This design was run with modified .lib files in place of the original ASAP7 PDK's. Gate delays, capacitances and power were changed (see the excerpt below), so these are not the results of the original ASAP7. The PDK's .lef, .gds and wire RC files are unchanged.

==> src/rtl/vfpu_package.sv <==
// Shared types and constants for the vfpu stream ALU.
// Lane width is fixed; stream width is a multiple of it.
package vfpu_package;

    localparam int unsigned VFPU_LANE_W = 32;

    typedef enum logic [2:0] {
        ADD = 3'd0,
        SUB = 3'd1,
        MUL = 3'd2,
        MIN = 3'd3,
        MAX = 3'd4
    } alu_op_t;

    typedef enum logic [1:0] {
        IDLE,
        RUN,
        DRAIN,
        DONE
    } vfpu_state_t;

endpackage

==> src/rtl/vfpu_lane_alu.sv <==
// One 32-bit lane of the stream ALU; purely combinational.
// MIN/MAX compare signed, everything else is modulo 2^32.
module vfpu_lane_alu
    import vfpu_package::*;
(
    input  alu_op_t                op,
    input  logic [VFPU_LANE_W-1:0] a,
    input  logic [VFPU_LANE_W-1:0] b,
    output logic [VFPU_LANE_W-1:0] res
);

    always_comb begin
        res = '0;
        case (op)
            ADD:     res = a + b;
            SUB:     res = a - b;
            MUL:     res = a * b;
            MIN:     res = ($signed(a) < $signed(b)) ? a : b;
            MAX:     res = ($signed(a) > $signed(b)) ? a : b;
            default: res = '0;
        endcase
    end

endmodule

==> src/rtl/vfpu_stream_alu.sv <==
// Joins two operand streams, applies a per-lane op and pipelines the result
// over PIPE_STAGES elastic registers; runs a job of len_i beats.
module vfpu_stream_alu
    import vfpu_package::*;
#(
    parameter int unsigned DATA_WIDTH  = 32,
    parameter int unsigned PIPE_STAGES = 2,
    parameter int unsigned LEN_WIDTH   = 16
) (
    input  logic                    clk_i,
    input  logic                    rst_i,
    input  logic                    clear_i,
    input  logic                    start_i,
    input  alu_op_t                 op_i,
    input  logic [LEN_WIDTH-1:0]    len_i,
    input  logic                    a_valid_i,
    output logic                    a_ready_o,
    input  logic [DATA_WIDTH-1:0]   a_data_i,
    input  logic [DATA_WIDTH/8-1:0] a_strb_i,
    input  logic                    b_valid_i,
    output logic                    b_ready_o,
    input  logic [DATA_WIDTH-1:0]   b_data_i,
    input  logic [DATA_WIDTH/8-1:0] b_strb_i,
    output logic                    r_valid_o,
    input  logic                    r_ready_i,
    output logic [DATA_WIDTH-1:0]   r_data_o,
    output logic [DATA_WIDTH/8-1:0] r_strb_o,
    output logic                    busy_o,
    output logic                    done_o,
    output logic [LEN_WIDTH-1:0]    cnt_o
);

    localparam int unsigned NB_LANES = DATA_WIDTH / VFPU_LANE_W;
    localparam int unsigned STRB_W   = DATA_WIDTH / 8;

    vfpu_state_t          state;
    alu_op_t              op_q;
    logic [LEN_WIDTH-1:0] len_q;
    logic [LEN_WIDTH-1:0] cnt_q;
    logic                 busy_q;
    logic                 done_q;

    logic [PIPE_STAGES-1:0] stg_valid;
    logic [PIPE_STAGES-1:0] stg_ready;
    logic [DATA_WIDTH-1:0]  stg_data [PIPE_STAGES];
    logic [STRB_W-1:0]      stg_strb [PIPE_STAGES];

    logic [DATA_WIDTH-1:0] alu_res;
    logic                  run;
    logic                  fire;
    logic                  last_beat;

    for (genvar i = 0; i < NB_LANES; i++) begin : g_lane
        vfpu_lane_alu u_lane_alu (
            .op  (op_q),
            .a   (a_data_i[i*VFPU_LANE_W +: VFPU_LANE_W]),
            .b   (b_data_i[i*VFPU_LANE_W +: VFPU_LANE_W]),
            .res (alu_res[i*VFPU_LANE_W +: VFPU_LANE_W])
        );
    end

    // Each operand's ready looks only at the other's valid, so neither side is consumed alone.
    assign run       = (state == RUN);
    assign a_ready_o = run & b_valid_i & stg_ready[0];
    assign b_ready_o = run & a_valid_i & stg_ready[0];
    assign fire      = run & a_valid_i & b_valid_i & stg_ready[0];
    assign last_beat = fire & ((cnt_q + LEN_WIDTH'(1)) == len_q);

    // ready[k] = ~valid[k] | ready[k+1], unrolled from the sink backwards into an
    // accumulated "everything downstream is full" term to avoid a self-referencing vector.
    always_comb begin
        logic all_full;
        all_full  = 1'b1;
        stg_ready = '0;
        for (int unsigned j = 0; j < PIPE_STAGES; j++) begin
            all_full = all_full & stg_valid[PIPE_STAGES-1-j];
            stg_ready[PIPE_STAGES-1-j] = r_ready_i | ~all_full;
        end
    end

    always_ff @(posedge clk_i or posedge rst_i) begin
        if (rst_i) begin
            stg_valid <= '0;
            for (int unsigned k = 0; k < PIPE_STAGES; k++) begin
                stg_data[k] <= '0;
                stg_strb[k] <= '0;
            end
        end else if (clear_i) begin
            stg_valid <= '0;
            for (int unsigned k = 0; k < PIPE_STAGES; k++) begin
                stg_data[k] <= '0;
                stg_strb[k] <= '0;
            end
        end else begin
            if (stg_ready[0]) begin
                stg_valid[0] <= fire;
                stg_data[0]  <= alu_res;
                stg_strb[0]  <= a_strb_i & b_strb_i;
            end
            for (int unsigned k = 1; k < PIPE_STAGES; k++) begin
                if (stg_ready[k]) begin
                    stg_valid[k] <= stg_valid[k-1];
                    stg_data[k]  <= stg_data[k-1];
                    stg_strb[k]  <= stg_strb[k-1];
                end
            end
        end
    end

    always_ff @(posedge clk_i or posedge rst_i) begin
        if (rst_i) begin
            state  <= IDLE;
            op_q   <= ADD;
            len_q  <= '0;
            cnt_q  <= '0;
            busy_q <= 1'b0;
            done_q <= 1'b0;
        end else if (clear_i) begin
            state  <= IDLE;
            op_q   <= ADD;
            len_q  <= '0;
            cnt_q  <= '0;
            busy_q <= 1'b0;
            done_q <= 1'b0;
        end else begin
            case (state)
                IDLE: begin
                    if (start_i) begin
                        op_q  <= op_i;
                        len_q <= len_i;
                        cnt_q <= '0;
                        if (len_i == '0) begin
                            state  <= DONE;
                            done_q <= 1'b1;
                        end else begin
                            state  <= RUN;
                            busy_q <= 1'b1;
                        end
                    end
                end
                RUN: begin
                    if (fire && (cnt_q != len_q)) begin
                        cnt_q <= cnt_q + LEN_WIDTH'(1);
                    end
                    if (last_beat) begin
                        state <= DRAIN;
                    end
                end
                DRAIN: begin
                    if (stg_valid == '0) begin
                        state  <= DONE;
                        busy_q <= 1'b0;
                        done_q <= 1'b1;
                    end
                end
                DONE: begin
                    state  <= IDLE;
                    done_q <= 1'b0;
                end
                default: begin
                    state  <= IDLE;
                    busy_q <= 1'b0;
                    done_q <= 1'b0;
                end
            endcase
        end
    end

    assign r_valid_o = stg_valid[PIPE_STAGES-1];
    assign r_data_o  = stg_data[PIPE_STAGES-1];
    assign r_strb_o  = stg_strb[PIPE_STAGES-1];
    assign busy_o    = busy_q;
    assign done_o    = done_q;
    assign cnt_o     = cnt_q;

endmodule

==> config.mk <==
export PLATFORM = asap7
export DESIGN_NAME = vfpu_stream_alu
export DESIGN_NICKNAME = d
export VERILOG_FILES = /design/src/rtl/vfpu_package.sv /design/src/rtl/vfpu_lane_alu.sv /design/src/rtl/vfpu_stream_alu.sv
export SDC_FILE = /design/constraint.sdc
export NUM_CORES = 2
export LEC_CHECK = 0
export ABC_AREA = 1
export BUFFER_PORTS_ARGS = -buffer_cell BUFx2_ASAP7_75t_R
export CAP_MARGIN = 20
export CORE_ASPECT_RATIO = 1.75
export CORE_MARGIN = 2
export CORE_UTILIZATION = 30
export CORNER = TC
export DETAILED_ROUTE_END_ITERATION = 8
export MAX_ROUTING_LAYER = M5
export SYNTH_ARGS = -nofsm -noshare
export SYNTH_HDL_FRONTEND = slang
export SYNTH_HIERARCHICAL = 1
export SYNTH_MINIMUM_KEEP_SIZE = 0
export SYNTH_SLANG_ARGS = --single-unit
export TC_NLDM_LIB_FILES = /design/modified/asap7sc7p5t_AO_RVT_TT_nldm_211120.lib /design/modified/asap7sc7p5t_INVBUF_RVT_TT_nldm_220122.lib /design/modified/asap7sc7p5t_OA_RVT_TT_nldm_211120.lib /design/modified/asap7sc7p5t_SIMPLE_RVT_TT_nldm_211120.lib /design/modified/asap7sc7p5t_SEQ_RVT_TT_nldm_220123.lib
export TNS_END_PERCENT = 20
==> constraint.sdc <==
# times in ps, capacitances in fF
create_clock -name clk_i -period 1670 [get_ports clk_i]
set_input_delay 83.5 -clock clk_i [delete_from_list [all_inputs] [get_ports clk_i]]
set_output_delay 83.5 -clock clk_i [all_outputs]
set_load 2 [all_outputs]
==> asap7_excerpts/config.mk <==
# From asap7/config.mk (excerpt)
# A value set with ?= is a default, which the design's own settings replace.
export DONT_USE_CELLS          = *x1p*_ASAP7* *xp*_ASAP7*
export DONT_USE_CELLS          += SDF* ICG*
export IO_PLACER_H             ?= M4
export IO_PLACER_V             ?= M5
export MIN_ROUTING_LAYER       ?= M2
export MIN_CLK_ROUTING_LAYER   ?= M4
export MAX_ROUTING_LAYER       ?= M7
==> asap7_excerpts/tech.lef <==
# From asap7/lef/asap7_tech_1x_201209.lef (excerpt)
LAYER M1
  TYPE ROUTING ;
  DIRECTION VERTICAL ;
  PITCH 0.036 ;
  WIDTH 0.018 ;
END M1
LAYER M2
  TYPE ROUTING ;
  DIRECTION HORIZONTAL ;
  WIDTH 0.018 ;
  PITCH 0.045 0.036 ;
END M2
LAYER M3
  TYPE ROUTING ;
  DIRECTION VERTICAL ;
  PITCH 0.036 ;
  WIDTH 0.018 ;
END M3
LAYER M4
  TYPE ROUTING ;
  DIRECTION HORIZONTAL ;
  PITCH 0.048 ;
  WIDTH 0.024 ;
END M4
LAYER M5
  TYPE ROUTING ;
  DIRECTION VERTICAL ;
  PITCH 0.048 ;
  WIDTH 0.024 ;
END M5
LAYER M6
  TYPE ROUTING ;
  DIRECTION HORIZONTAL ;
  PITCH 0.064 ;
  WIDTH 0.032 ;
END M6
LAYER M7
  TYPE ROUTING ;
  DIRECTION VERTICAL ;
  PITCH 0.064 ;
  WIDTH 0.032 ;
  TYPE ROUTING ;
  DIRECTION VERTICAL ;
END M7
# From asap7/lef/asap7sc7p5t_28_R_1x_220121a.lef (excerpt)
SITE asap7sc7p5t
  CLASS CORE ;
  SIZE 0.054 BY 0.270 ;
END asap7sc7p5t
==> asap7_excerpts/setRC.tcl <==
# From asap7/setRC.tcl (excerpt)
# Resistance in kohm and capacitance in fF, per um of wire. Final timing uses extracted values instead.
set_layer_rc -layer M2 -resistance 4.62311E-02 -capacitance 1.84542E-01
set_layer_rc -layer M3 -resistance 3.63251E-02 -capacitance 1.53955E-01
set_layer_rc -layer M4 -resistance 2.03083E-02 -capacitance 1.89434E-01
set_layer_rc -layer M5 -resistance 1.93005E-02 -capacitance 1.71593E-01
set_layer_rc -layer M6 -resistance 1.18619E-02 -capacitance 1.76146E-01
set_layer_rc -layer M7 -resistance 1.25311E-02 -capacitance 1.47030E-01
set_wire_rc -signal -resistance 3.23151E-02 -capacitance 1.73323E-01
set_wire_rc -clock -resistance 5.13971E-02 -capacitance 1.44549E-01
==> asap7_excerpts/modified/cells.lib <==
/* modified .lib: these are not the original PDK's values */
/* Excerpt of the modified library that the flow read. Cells: for some kinds of gate, the type with
   the most total area after synthesis. It also covers part of the worst setup path after layout.
   Delay tables are given for some arcs of that path, cut to the rows and columns near its slews and
   loads. Of an arc's conditions, only those that set its delay on the path are kept. Further tables
   are examples, with their first few index points only. Units and nominal conditions, the same in
   each file, are given once. Other cells, attributes and tables are omitted. */
/* /design/modified/asap7sc7p5t_AO_RVT_TT_nldm_211120.lib (modified) */
library (asap7sc7p5t_AO_RVT_TT_nldm_211120) {
  delay_model : table_lookup;
  capacitive_load_unit (1,ff);
  leakage_power_unit : "1pW";
  time_unit : "1ps";
  voltage_unit : "1V";
  nom_voltage : 0.7;
  lu_table_template (delay_template_7x7_x1) {
    variable_1 : input_net_transition;
    variable_2 : total_output_net_capacitance;
  }
  cell (AO21x1_ASAP7_75t_R) {
    area : 0.08748;
    leakage_power () {
      value : 171.08;
    }
    pin (Y) {
      direction : output;
      function : "(A1 * A2) + (B)";
    }
    pin (A1) {
      direction : input;
      capacitance : 0.67835;
    }
    pin (A2) {
      direction : input;
      capacitance : 0.695424;
    }
    pin (B) {
      direction : input;
      capacitance : 0.696299;
    }
  }
  cell (AOI21x1_ASAP7_75t_R) {
    area : 0.11664;
    pin (Y) {
      direction : output;
      function : "(!A1 * !B) + (!A2 * !B)";
      timing () {
        related_pin : "A2";
        timing_sense : negative_unate;
        timing_type : combinational;
        cell_fall (delay_template_7x7_x1) {
          index_1 ("5, 10, 20");
          index_2 ("0.72, 1.44");
          values ( \
            "12.81, 16.2553", \
            "14.8003, 18.2683", \
            "17.9824, 21.9127" \
          );
        }
      }
    }
    pin (A1) {
      direction : input;
      capacitance : 1.35727;
    }
    pin (A2) {
      direction : input;
      capacitance : 1.17521;
    }
    pin (B) {
      direction : input;
      capacitance : 1.38393;
    }
  }
}
/* /design/modified/asap7sc7p5t_INVBUF_RVT_TT_nldm_220122.lib (modified) */
library (asap7sc7p5t_INVBUF_RVT_TT_nldm_211120) {
  lu_table_template (delay_template_7x7_x1) {
    variable_1 : input_net_transition;
    variable_2 : total_output_net_capacitance;
  }
  power_lut_template (power_template_7x7_x1) {
    variable_1 : input_transition_time;
    variable_2 : total_output_net_capacitance;
  }
  cell (BUFx12f_ASAP7_75t_R) {
    area : 0.26244;
    pin (Y) {
      direction : output;
      function : "A";
      timing () {
        related_pin : "A";
        timing_sense : positive_unate;
        timing_type : combinational;
        cell_rise (delay_template_7x7_x1) {
          index_1 ("5, 10");
          index_2 ("5.76, 11.52");
          values ( \
            "28.0945, 32.8841", \
            "31.3778, 36.162" \
          );
        }
      }
    }
    pin (A) {
      direction : input;
      capacitance : 2.57717;
    }
  }
  cell (BUFx2_ASAP7_75t_R) {
    area : 0.0729;
    leakage_power () {
      value : 197.818;
    }
    pin (Y) {
      direction : output;
      function : "A";
    }
    pin (A) {
      direction : input;
      capacitance : 0.587707;
    }
  }
  cell (INVx1_ASAP7_75t_R) {
    area : 0.04374;
    leakage_power () {
      value : 84.9236;
    }
    pin (Y) {
      direction : output;
      function : "!A";
      internal_power () {
        related_pin : "A";
        rise_power (power_template_7x7_x1) {
          index_1 ("5, 10, 20");
          index_2 ("0.72, 1.44");
          values ( \
            "0.100908, 0.103548", \
            "0.0964767, 0.0989675", \
            "0.0949229, 0.0964975" \
          );
        }
      }
    }
    pin (A) {
      direction : input;
      capacitance : 0.880298;
    }
  }
  cell (INVx2_ASAP7_75t_R) {
    area : 0.05832;
    pin (Y) {
      direction : output;
      function : "!A";
      timing () {
        related_pin : "A";
        timing_sense : negative_unate;
        timing_type : combinational;
        cell_fall (delay_template_7x7_x1) {
          index_1 ("10, 20, 40");
          index_2 ("1.44, 2.88, 5.76");
          values ( \
            "10.0143, 13.4799, 19.8776", \
            "13.1453, 17.779, 24.8062", \
            "17.2617, 23.6663, 33.1972" \
          );
        }
      }
    }
    pin (A) {
      direction : input;
      capacitance : 1.69379;
    }
  }
}
/* /design/modified/asap7sc7p5t_OA_RVT_TT_nldm_211120.lib (modified) */
library (asap7sc7p5t_OA_RVT_TT_nldm_211120) {
  lu_table_template (delay_template_7x7_x1) {
    variable_1 : input_net_transition;
    variable_2 : total_output_net_capacitance;
  }
  cell (OA21x2_ASAP7_75t_R) {
    area : 0.10206;
    pin (Y) {
      direction : output;
      function : "(A1 * B) + (A2 * B)";
      timing () {
        related_pin : "A1";
        timing_sense : positive_unate;
        timing_type : combinational;
        cell_rise (delay_template_7x7_x1) {
          index_1 ("20, 40");
          index_2 ("1.44, 2.88, 5.76");
          values ( \
            "35.6769, 40.6718, 49.4854", \
            "43.3606, 48.4635, 57.2534" \
          );
        }
      }
    }
    pin (A1) {
      direction : input;
      capacitance : 0.54359;
    }
    pin (A2) {
      direction : input;
      capacitance : 0.573193;
    }
    pin (B) {
      direction : input;
      capacitance : 0.561201;
    }
  }
  cell (OAI21x1_ASAP7_75t_R) {
    area : 0.11664;
    leakage_power () {
      value : 179.309;
    }
    pin (Y) {
      direction : output;
      function : "(!A1 * !A2) + (!B)";
    }
    pin (A1) {
      direction : input;
      capacitance : 1.09015;
    }
    pin (A2) {
      direction : input;
      capacitance : 0.933447;
    }
    pin (B) {
      direction : input;
      capacitance : 1.22568;
    }
  }
}
/* /design/modified/asap7sc7p5t_SIMPLE_RVT_TT_nldm_211120.lib (modified) */
library (asap7sc7p5t_SIMPLE_RVT_TT_nldm_211120) {
  lu_table_template (delay_template_7x7_x1) {
    variable_1 : input_net_transition;
    variable_2 : total_output_net_capacitance;
  }
  power_lut_template (power_template_7x7_x1) {
    variable_1 : input_transition_time;
    variable_2 : total_output_net_capacitance;
  }
  cell (AND2x2_ASAP7_75t_R) {
    area : 0.08748;
    leakage_power () {
      value : 166.262;
    }
    pin (Y) {
      direction : output;
      function : "(A * B)";
      internal_power () {
        related_pin : "B";
        rise_power (power_template_7x7_x1) {
          index_1 ("5, 10, 20");
          index_2 ("1.44, 2.88, 5.76");
          values ( \
            "0.164591, 0.172043, 0.179673", \
            "0.161412, 0.168782, 0.176587", \
            "0.155686, 0.159963, 0.166769" \
          );
        }
      }
    }
    pin (A) {
      direction : input;
      capacitance : 0.507492;
    }
    pin (B) {
      direction : input;
      capacitance : 0.552638;
    }
  }
  cell (AND2x4_ASAP7_75t_R) {
    area : 0.1458;
    pin (Y) {
      direction : output;
      function : "(A * B)";
      timing () {
        related_pin : "B";
        timing_sense : positive_unate;
        timing_type : combinational;
        cell_rise (delay_template_7x7_x1) {
          index_1 ("20, 40");
          index_2 ("2.88, 5.76");
          values ( \
            "23.1433, 26.6787", \
            "27.9899, 31.6138" \
          );
        }
      }
    }
    pin (A) {
      direction : input;
      capacitance : 1.07396;
    }
    pin (B) {
      direction : input;
      capacitance : 1.03574;
    }
  }
  cell (FAx1_ASAP7_75t_R) {
    area : 0.20412;
    leakage_power () {
      value : 271.602;
    }
    pin (CON) {
      direction : output;
      function : "(!A * !B) + (!A * !CI) + (!B * !CI)";
      internal_power () {
        related_pin : "CI";
        when : "(!A * B)";
        rise_power (power_template_7x7_x1) {
          index_1 ("5, 10");
          index_2 ("0.72, 1.44, 2.88");
          values ( \
            "0.248578, 0.249543, 0.250457", \
            "0.246819, 0.247669, 0.248794" \
          );
        }
      }
    }
    pin (SN) {
      direction : output;
      function : "(A * B * !CI) + (A * !B * CI) + (!A * B * CI) + (!A * !B * !CI)";
      timing () {
        related_pin : "CON";
        timing_sense : negative_unate;
        timing_type : combinational_rise;
        when : "(!A * !B * CI)";
        cell_rise (delay_template_7x7_x1) {
          index_1 ("80, 160");
          index_2 ("0.72, 1.44, 2.88");
          values ( \
            "50.7549, 64.617, 86.3116", \
            "67.4043, 85.8556, 115.465" \
          );
        }
      }
    }
    pin (A) {
      direction : input;
      capacitance : 1.71734;
    }
    pin (B) {
      direction : input;
      capacitance : 1.87691;
    }
    pin (CI) {
      direction : input;
      capacitance : 1.40479;
    }
  }
  cell (NAND2x1_ASAP7_75t_R) {
    area : 0.08748;
    leakage_power () {
      value : 139.59;
    }
    pin (Y) {
      direction : output;
      function : "(!A) + (!B)";
      timing () {
        related_pin : "A";
        timing_sense : negative_unate;
        timing_type : combinational;
        cell_rise (delay_template_7x7_x1) {
          index_1 ("5, 10, 20");
          index_2 ("0.72, 1.44, 2.88");
          values ( \
            "14.2166, 18.2776, 26.1982", \
            "16.5667, 20.761, 28.6552", \
            "21.5785, 25.6937, 33.6857" \
          );
        }
      }
    }
    pin (A) {
      direction : input;
      capacitance : 1.34665;
    }
    pin (B) {
      direction : input;
      capacitance : 1.34685;
    }
  }
  cell (NOR2x1_ASAP7_75t_R) {
    area : 0.08748;
    leakage_power () {
      value : 109.144;
    }
    pin (Y) {
      direction : output;
      function : "(!A * !B)";
      timing () {
        related_pin : "A";
        timing_sense : negative_unate;
        timing_type : combinational;
        cell_rise (delay_template_7x7_x1) {
          index_1 ("5, 10, 20");
          index_2 ("0.72, 1.44");
          values ( \
            "17.5677, 22.8784", \
            "20.4138, 25.7664", \
            "24.9326, 30.8887" \
          );
        }
      }
    }
    pin (A) {
      direction : input;
      capacitance : 1.15156;
    }
    pin (B) {
      direction : input;
      capacitance : 1.16976;
    }
  }
  cell (OR2x2_ASAP7_75t_R) {
    area : 0.08748;
    leakage_power () {
      value : 163.703;
    }
    pin (Y) {
      direction : output;
      function : "(A) + (B)";
      timing () {
        related_pin : "B";
        timing_sense : positive_unate;
        timing_type : combinational;
        cell_rise (delay_template_7x7_x1) {
          index_1 ("20, 40");
          index_2 ("1.44, 2.88");
          values ( \
            "25.9135, 29.7166", \
            "32.2128, 36.0972" \
          );
        }
      }
    }
    pin (A) {
      direction : input;
      capacitance : 0.547254;
    }
    pin (B) {
      direction : input;
      capacitance : 0.562425;
    }
  }
  cell (TIEHIx1_ASAP7_75t_R) {
    area : 0.04374;
    leakage_power () {
      value : 1.45554;
    }
    pin (H) {
      direction : output;
      function : "1";
    }
  }
  cell (XOR2x2_ASAP7_75t_R) {
    area : 0.16038;
    leakage_power () {
      value : 461.839;
    }
    pin (Y) {
      direction : output;
      function : "(A * !B) + (!A * B)";
      timing () {
        related_pin : "A";
        timing_sense : negative_unate;
        timing_type : combinational;
        when : "B";
        cell_rise (delay_template_7x7_x1) {
          index_1 ("5, 10, 20, 40");
          index_2 ("1.44, 2.88");
          values ( \
            "59.1862, 66.1997", \
            "62.1885, 69.1895", \
            "68.1795, 75.1059", \
            "77.7133, 84.7088" \
          );
        }
      }
    }
    pin (A) {
      direction : input;
      capacitance : 0.985296;
    }
    pin (B) {
      direction : input;
      capacitance : 1.04007;
    }
  }
}
/* /design/modified/asap7sc7p5t_SEQ_RVT_TT_nldm_220123.lib (modified) */
library (asap7sc7p5t_SEQ_RVT_TT_nldm_220123) {
  lu_table_template (delay_template_7x7) {
    variable_1 : input_net_transition;
    variable_2 : total_output_net_capacitance;
  }
  cell (DFFASRHQNx1_ASAP7_75t_R) {
    area : 0.37908;
    leakage_power () {
      value : 279.898;
    }
    pin (QN) {
      direction : output;
      function : "IQN";
      timing () {
        related_pin : "CLK";
        timing_sense : non_unate;
        timing_type : rising_edge;
        cell_rise (delay_template_7x7) {
          index_1 ("5, 10, 20");
          index_2 ("0.72, 1.44, 2.88");
          values ( \
            "57.4403, 63.2493, 72.8018", \
            "59.372, 65.1791, 74.738", \
            "63.13, 68.9565, 78.5052" \
          );
        }
      }
    }
    pin (CLK) {
      direction : input;
      capacitance : 0.634172;
    }
    pin (D) {
      direction : input;
      capacitance : 0.7695;
    }
    pin (RESETN) {
      direction : input;
      capacitance : 1.01351;
    }
    pin (SETN) {
      direction : input;
      capacitance : 1.47885;
    }
    ff (IQN,IQNN) {
      clear : "!SETN";
      clocked_on : "CLK";
      next_state : "!D";
      preset : "!RESETN";
    }
  }
}
The following results are with the modified .lib, not the original.
# ---- Cells and area after synthesis, for the excerpt's cell types
# cell count total_area_um2
set synth_cells_by_type {}
lappend synth_cells_by_type {FAx1 398 81.240}
lappend synth_cells_by_type {AND2x2 785 68.672}
lappend synth_cells_by_type {INVx1 1024 44.790}
lappend synth_cells_by_type {DFFASRHQNx1 113 42.836}
lappend synth_cells_by_type {XOR2x2 198 31.755}
lappend synth_cells_by_type {AO21x1 182 15.921}
lappend synth_cells_by_type {OAI21x1 136 15.863}
lappend synth_cells_by_type {NAND2x1 172 15.047}
lappend synth_cells_by_type {BUFx2 201 14.653}
lappend synth_cells_by_type {OA21x2 94 9.594}
lappend synth_cells_by_type {NOR2x1 56 4.899}
lappend synth_cells_by_type {AOI21x1 39 4.549}
lappend synth_cells_by_type {OR2x2 37 3.237}
lappend synth_cells_by_type {INVx2 12 0.700}
lappend synth_cells_by_type {BUFx12f 1 0.262}
lappend synth_cells_by_type {AND2x4 1 0.146}
lappend synth_cells_by_type {TIEHIx1 1 0.044}
lappend synth_cells_by_type {{other types (22)} 382 42.472}
lappend synth_cells_by_type {{all cells} 3832 396.678}

# ---- Slew, load and delay along the final worst setup path
# With extracted wires. A load is pins plus wire; the timer also models wire resistance, so a delay can differ from the table's value at that load.
dict set report layout_launch {
  path_type {input to register}
  input_arrival_ps 83.5
}
# cell arc edges input_wire_delay_ps in_slew_ps load_cap_fF arc_delay_ps
set layout_arcs {}
lappend layout_arcs {BUFx12f {A -> Y} {rise -> rise} 0.3 1.0 9.23 26.4}
lappend layout_arcs {AND2x4 {B -> Y} {rise -> rise} 5.0 28.9 4.58 27.1}
lappend layout_arcs {INVx4 {A -> Y} {rise -> fall} 0.7 16.2 3.47 12.8}
lappend layout_arcs {FAx1 {A -> CON} {fall -> rise} 0.6 14.2 1.23 46.6}
lappend layout_arcs {FAx1 {CON -> SN} {rise -> fall} 0.0 76.8 1.07 47.0}
lappend layout_arcs {INVx1 {A -> Y} {fall -> rise} 0.1 64.7 2.99 48.1}
lappend layout_arcs {FAx1 {A -> CON} {rise -> fall} 0.6 57.5 1.81 58.2}
lappend layout_arcs {FAx1 {CON -> SN} {fall -> rise} 0.0 94.4 2.01 77.5}
lappend layout_arcs {FAx1 {B -> SN} {rise -> fall} 0.2 133.1 2.45 188.3}
lappend layout_arcs {FAx1 {CI -> CON} {fall -> rise} 0.5 141.9 1.98 114.3}
lappend layout_arcs {FAx1 {CON -> SN} {rise -> fall} 0.0 145.7 0.97 57.6}
lappend layout_arcs {INVx1 {A -> Y} {fall -> rise} 0.1 95.2 1.96 46.7}
lappend layout_arcs {{[... 11 more ...]} n/a n/a n/a n/a n/a n/a}
lappend layout_arcs {XOR2x2 {B -> Y} {fall -> rise} 0.1 24.1 1.24 70.6}
lappend layout_arcs {XOR2x2 {B -> Y} {rise -> fall} 0.1 21.6 1.04 54.0}
lappend layout_arcs {XOR2x2 {A -> Y} {fall -> rise} 0.1 19.0 1.86 69.5}
lappend layout_arcs {OR2x2 {B -> Y} {rise -> rise} 0.3 26.8 2.46 30.7}
lappend layout_arcs {INVx2 {A -> Y} {rise -> fall} 0.2 17.8 1.17 11.6}
lappend layout_arcs {OAI21x1 {A1 -> Y} {fall -> rise} 0.1 11.5 1.77 22.8}
lappend layout_arcs {INVx2 {A -> Y} {rise -> fall} 0.1 31.8 2.34 18.9}
lappend layout_arcs {OAI21x1 {A2 -> Y} {fall -> rise} 0.4 21.5 0.57 19.0}
lappend layout_arcs {AND2x2 {B -> Y} {rise -> rise} 0.0 21.3 1.21 23.6}
lappend layout_arcs {AOI21x1 {A2 -> Y} {rise -> fall} 0.1 14.1 1.26 18.9}
lappend layout_arcs {OAI21x1 {B -> Y} {fall -> rise} 0.1 27.5 0.65 15.3}
lappend layout_arcs {OA21x2 {A1 -> Y} {rise -> rise} 0.1 28.6 0.87 37.0}
dict set report layout_capture {
  arrival_time_ps 1892.4
  t_required_ps 1792.9
  setup_slack_ps -99.4
}

The following results are with the modified .lib, not the original.
==> results.txt <==
status: finished with violations
failing checks: setup timing
synth unique cells: 39
fillers: 6618
top sig layer: M5
Clock Root Buffer: BUFx16f
I/O Buffers: 154
M4 wire len: 916 um
# setup viols final: 11
RSZ-0062 raised after global routing: yes
CP peak stage delay: 188 ps
Antenna diodes: 0
final wirelength: 12380 um
Starting Density: 30.26%
Critical-path top delay cell: FAx1
Max-Cap Viols: 0
ANT nets after route: 0
wire length per cell: 2.597 um
Synth top area share: 20.48%
Tcrit/Tclk final: 106.0%
post-route clock skew: 9.642 ps
DR vias: 31370
top-count cell post-synth: INVx1
placed cells: 4660
critical path data arrival time: 1892 ps
Syn. warnings: 33
drt pass-1 iters: 7
setup_tns: -355.4 ps
largest net degree at the start of global routing: 53
crit path capture type: flop
Slew Viols, Final: 0
share of cells above drive strength 1: 41.08%
wire length on M2: 3376 um
Tightest Pin Transition: 255.0 ps
CTS buffer count: 25
Die H: 52.10 um
All-Layer GR Usage: 11.68%
Worst EP required: 1793 ps
worst relative slew slack: 20.32%
total core area: 0.001311 sq mm
fin worst setup slack: -99.42 ps
cells after synthesis: 3832
Syn Area/Cell: 0.1035 sq um
Tmin final: 1769 ps
top cells by count, synth: INVx1 (1024), AND2x2 (785), FAx1 (398)
Area Growth Syn to Fin: 16.95%
die width: 31.49 um
Synth Flop Type: DFFASRHQNx1
Layout Cells excl Fill: 4769
H-tree levels: 4
Worst-Skew Late Latency: 153 ps
post-synthesis sequential area ratio: 10.80%
vias in the first global route: 30300
num ports: 155
Netlist Area Pre-Place: 396.7 sq um
Die Area: 0.001641 sq mm
Max Fclk: 0.5652 GHz
CTS tree: built
Hold Violations, Final: 0
DRC viols: 0
maximum root-to-sink buffer count: 3
CTS clock-pin slew for the worst setup and hold paths: 17 ps
async set-reset flop share out of synthesis: 100.0%
top cells by area, synth: FAx1 (20%), AND2x2 (17%), INVx1 (11%), DFFASRHQNx1 (11%), XOR2x2 (8.0%)
largest fanout on the critical path: 6
DP HPWL: 10770 um
Seq cells post-synth: 113
Worst setup SP type: input port
M3 WL post-DR: 7469 um
starting DRC count in detailed routing: 573
CP dominant cell by count: FAx1
WS Path Type: in -> reg
global-route wire length before repair: 17930 um
Final GP Congestion: 0.7258
HP Class: in -> async
grt ovf: 0
clk sink count: 113
Final Net Count: 4816
num rows: 177
DR vias/cell: 6.577
cell taking the most area after synthesis: FAx1
layout make-up:
type | count | area (sq um) | area share [%]
clock inverter | 1 | 0.07290 | 0.01571
inverter | 1036 | 45.68 | 9.847
tap | 443 | 12.92 | 2.785
multi-input combinational | 2462 | 292.9 | 63.14
tie | 113 | 4.943 | 1.065
timing repair buffer | 569 | 54.60 | 11.77
sequential | 113 | 42.84 | 9.234
clock buffer | 32 | 9.929 | 2.140
per-stage QoR:
stage	setup WS (ps)	area, sq um	hold slack [ps]	utilization, %
after floorplan	-94.19	406.3	74.28	-
after global placement	-315.7	439.8	76.41	33.55
after detailed placement	-312.1	439.8	78.14	33.55
after CTS	-77.16	461.9	10.31	35.24
after global routing	-139.1	463.9	12.68	35.39
final	-99.42	463.9	16.65	35.39
kinds of logic (layout without fill, tap and decap cells):
kind of cell	count (synthesis)	in the layout	share of synthesized area, %
XOR/XNOR	224	224	9.075
flip-flops	113	113	10.80
other	1	113	0.01103
buffers and inverters	1256	1638	15.68
AO/OA/AOI/OAI	578	578	15.87
AND/OR/NAND/NOR	1258	1258	27.95
adder cells (fa/ha/maj)	402	402	20.61
flip-flops by register name (all words and copies together) (netlist names):
name       count
state          2
stg_data      32
busy_o         1
r_data_o      32
stg_valid      2
op_q           3
done_o         1
len_q         16
cnt_o         16
stg_strb       4
r_strb_o       4
cells in the final DEF, fill, tap and decap left out, drive strengths merged:
master	count
NAND2	173
AND4	23
OA21	94
NAND3	1
OR2	37
NOR2	56
AND3	139
INV	1037
AOI21	39
MAJ	4
AO221	12
AND2	786
FA	398
AOI221	5
OAI21	136
BUF	601
XNOR2	21
OA22	1
AO21	183
OR3	28
AOI22	13
XOR2	203
OA211	2
OR4	9
AO32	23
AO22	70
DFFASRHQN	113
AND5	2
OR5	4
TIEHI	113
layer usage:
| layer | GRT usage [%] | vias to the layer above |
|---|---|---|
| M2 | 15.05 | 18250 |
| M3 | 23.38 | 1544 |
| M6 | - | 0 |
| M4 | 1.328 | 267 |
| M1 | - | 11310 |
| M7 | - | - |
| M5 | 2.754 | 0 |
path summary, 6_finish.rpt:
check,end,from,slack (ps),cells after the start
worst max-delay path,stg_data[63]$_DFFE_PP0P_,a_data_i[15],-99,30
worst min-delay path,len_q[8]$_DFFE_PP0P_,rst_i,17,3
worst max register to register,stg_data[48]$_DFFE_PP0P_,op_q[1]$_DFFE_PP0P_,962,11
worst min register to register,cnt_o[11]$_DFFE_PP0P_,cnt_o[11]$_DFFE_PP0P_,77,1
max in group asynchronous,r_data_o[18]$_DFFE_PP0P_,rst_i,1269,5
min in group clk_i,stg_valid[0]$_DFFE_PP0P_,a_valid_i,17,3
critical path, delay by kind of cell:
kind / cells / cell delay (ps)
AND/OR/NAND/NOR: 3 / 81
XOR/XNOR: 5 / 344
adder cells (fa/ha/maj): 8 / 973
buffers and inverters: 9 / 286
AO/OA/AOI/OAI: 5 / 113
what timing repair did:
item,CTS,global route
setup buffers,33,14
pin swaps,113,56
gates cloned,2,1
hold buffers,28,0
hold endpoints to repair,54,0
endpoints found under the setup margin,16,18
resized for setup,172,21
Power is left out: the tool's default activity adds up to more than one toggle a clock period on the data nets, which glitch-free logic cannot reach.
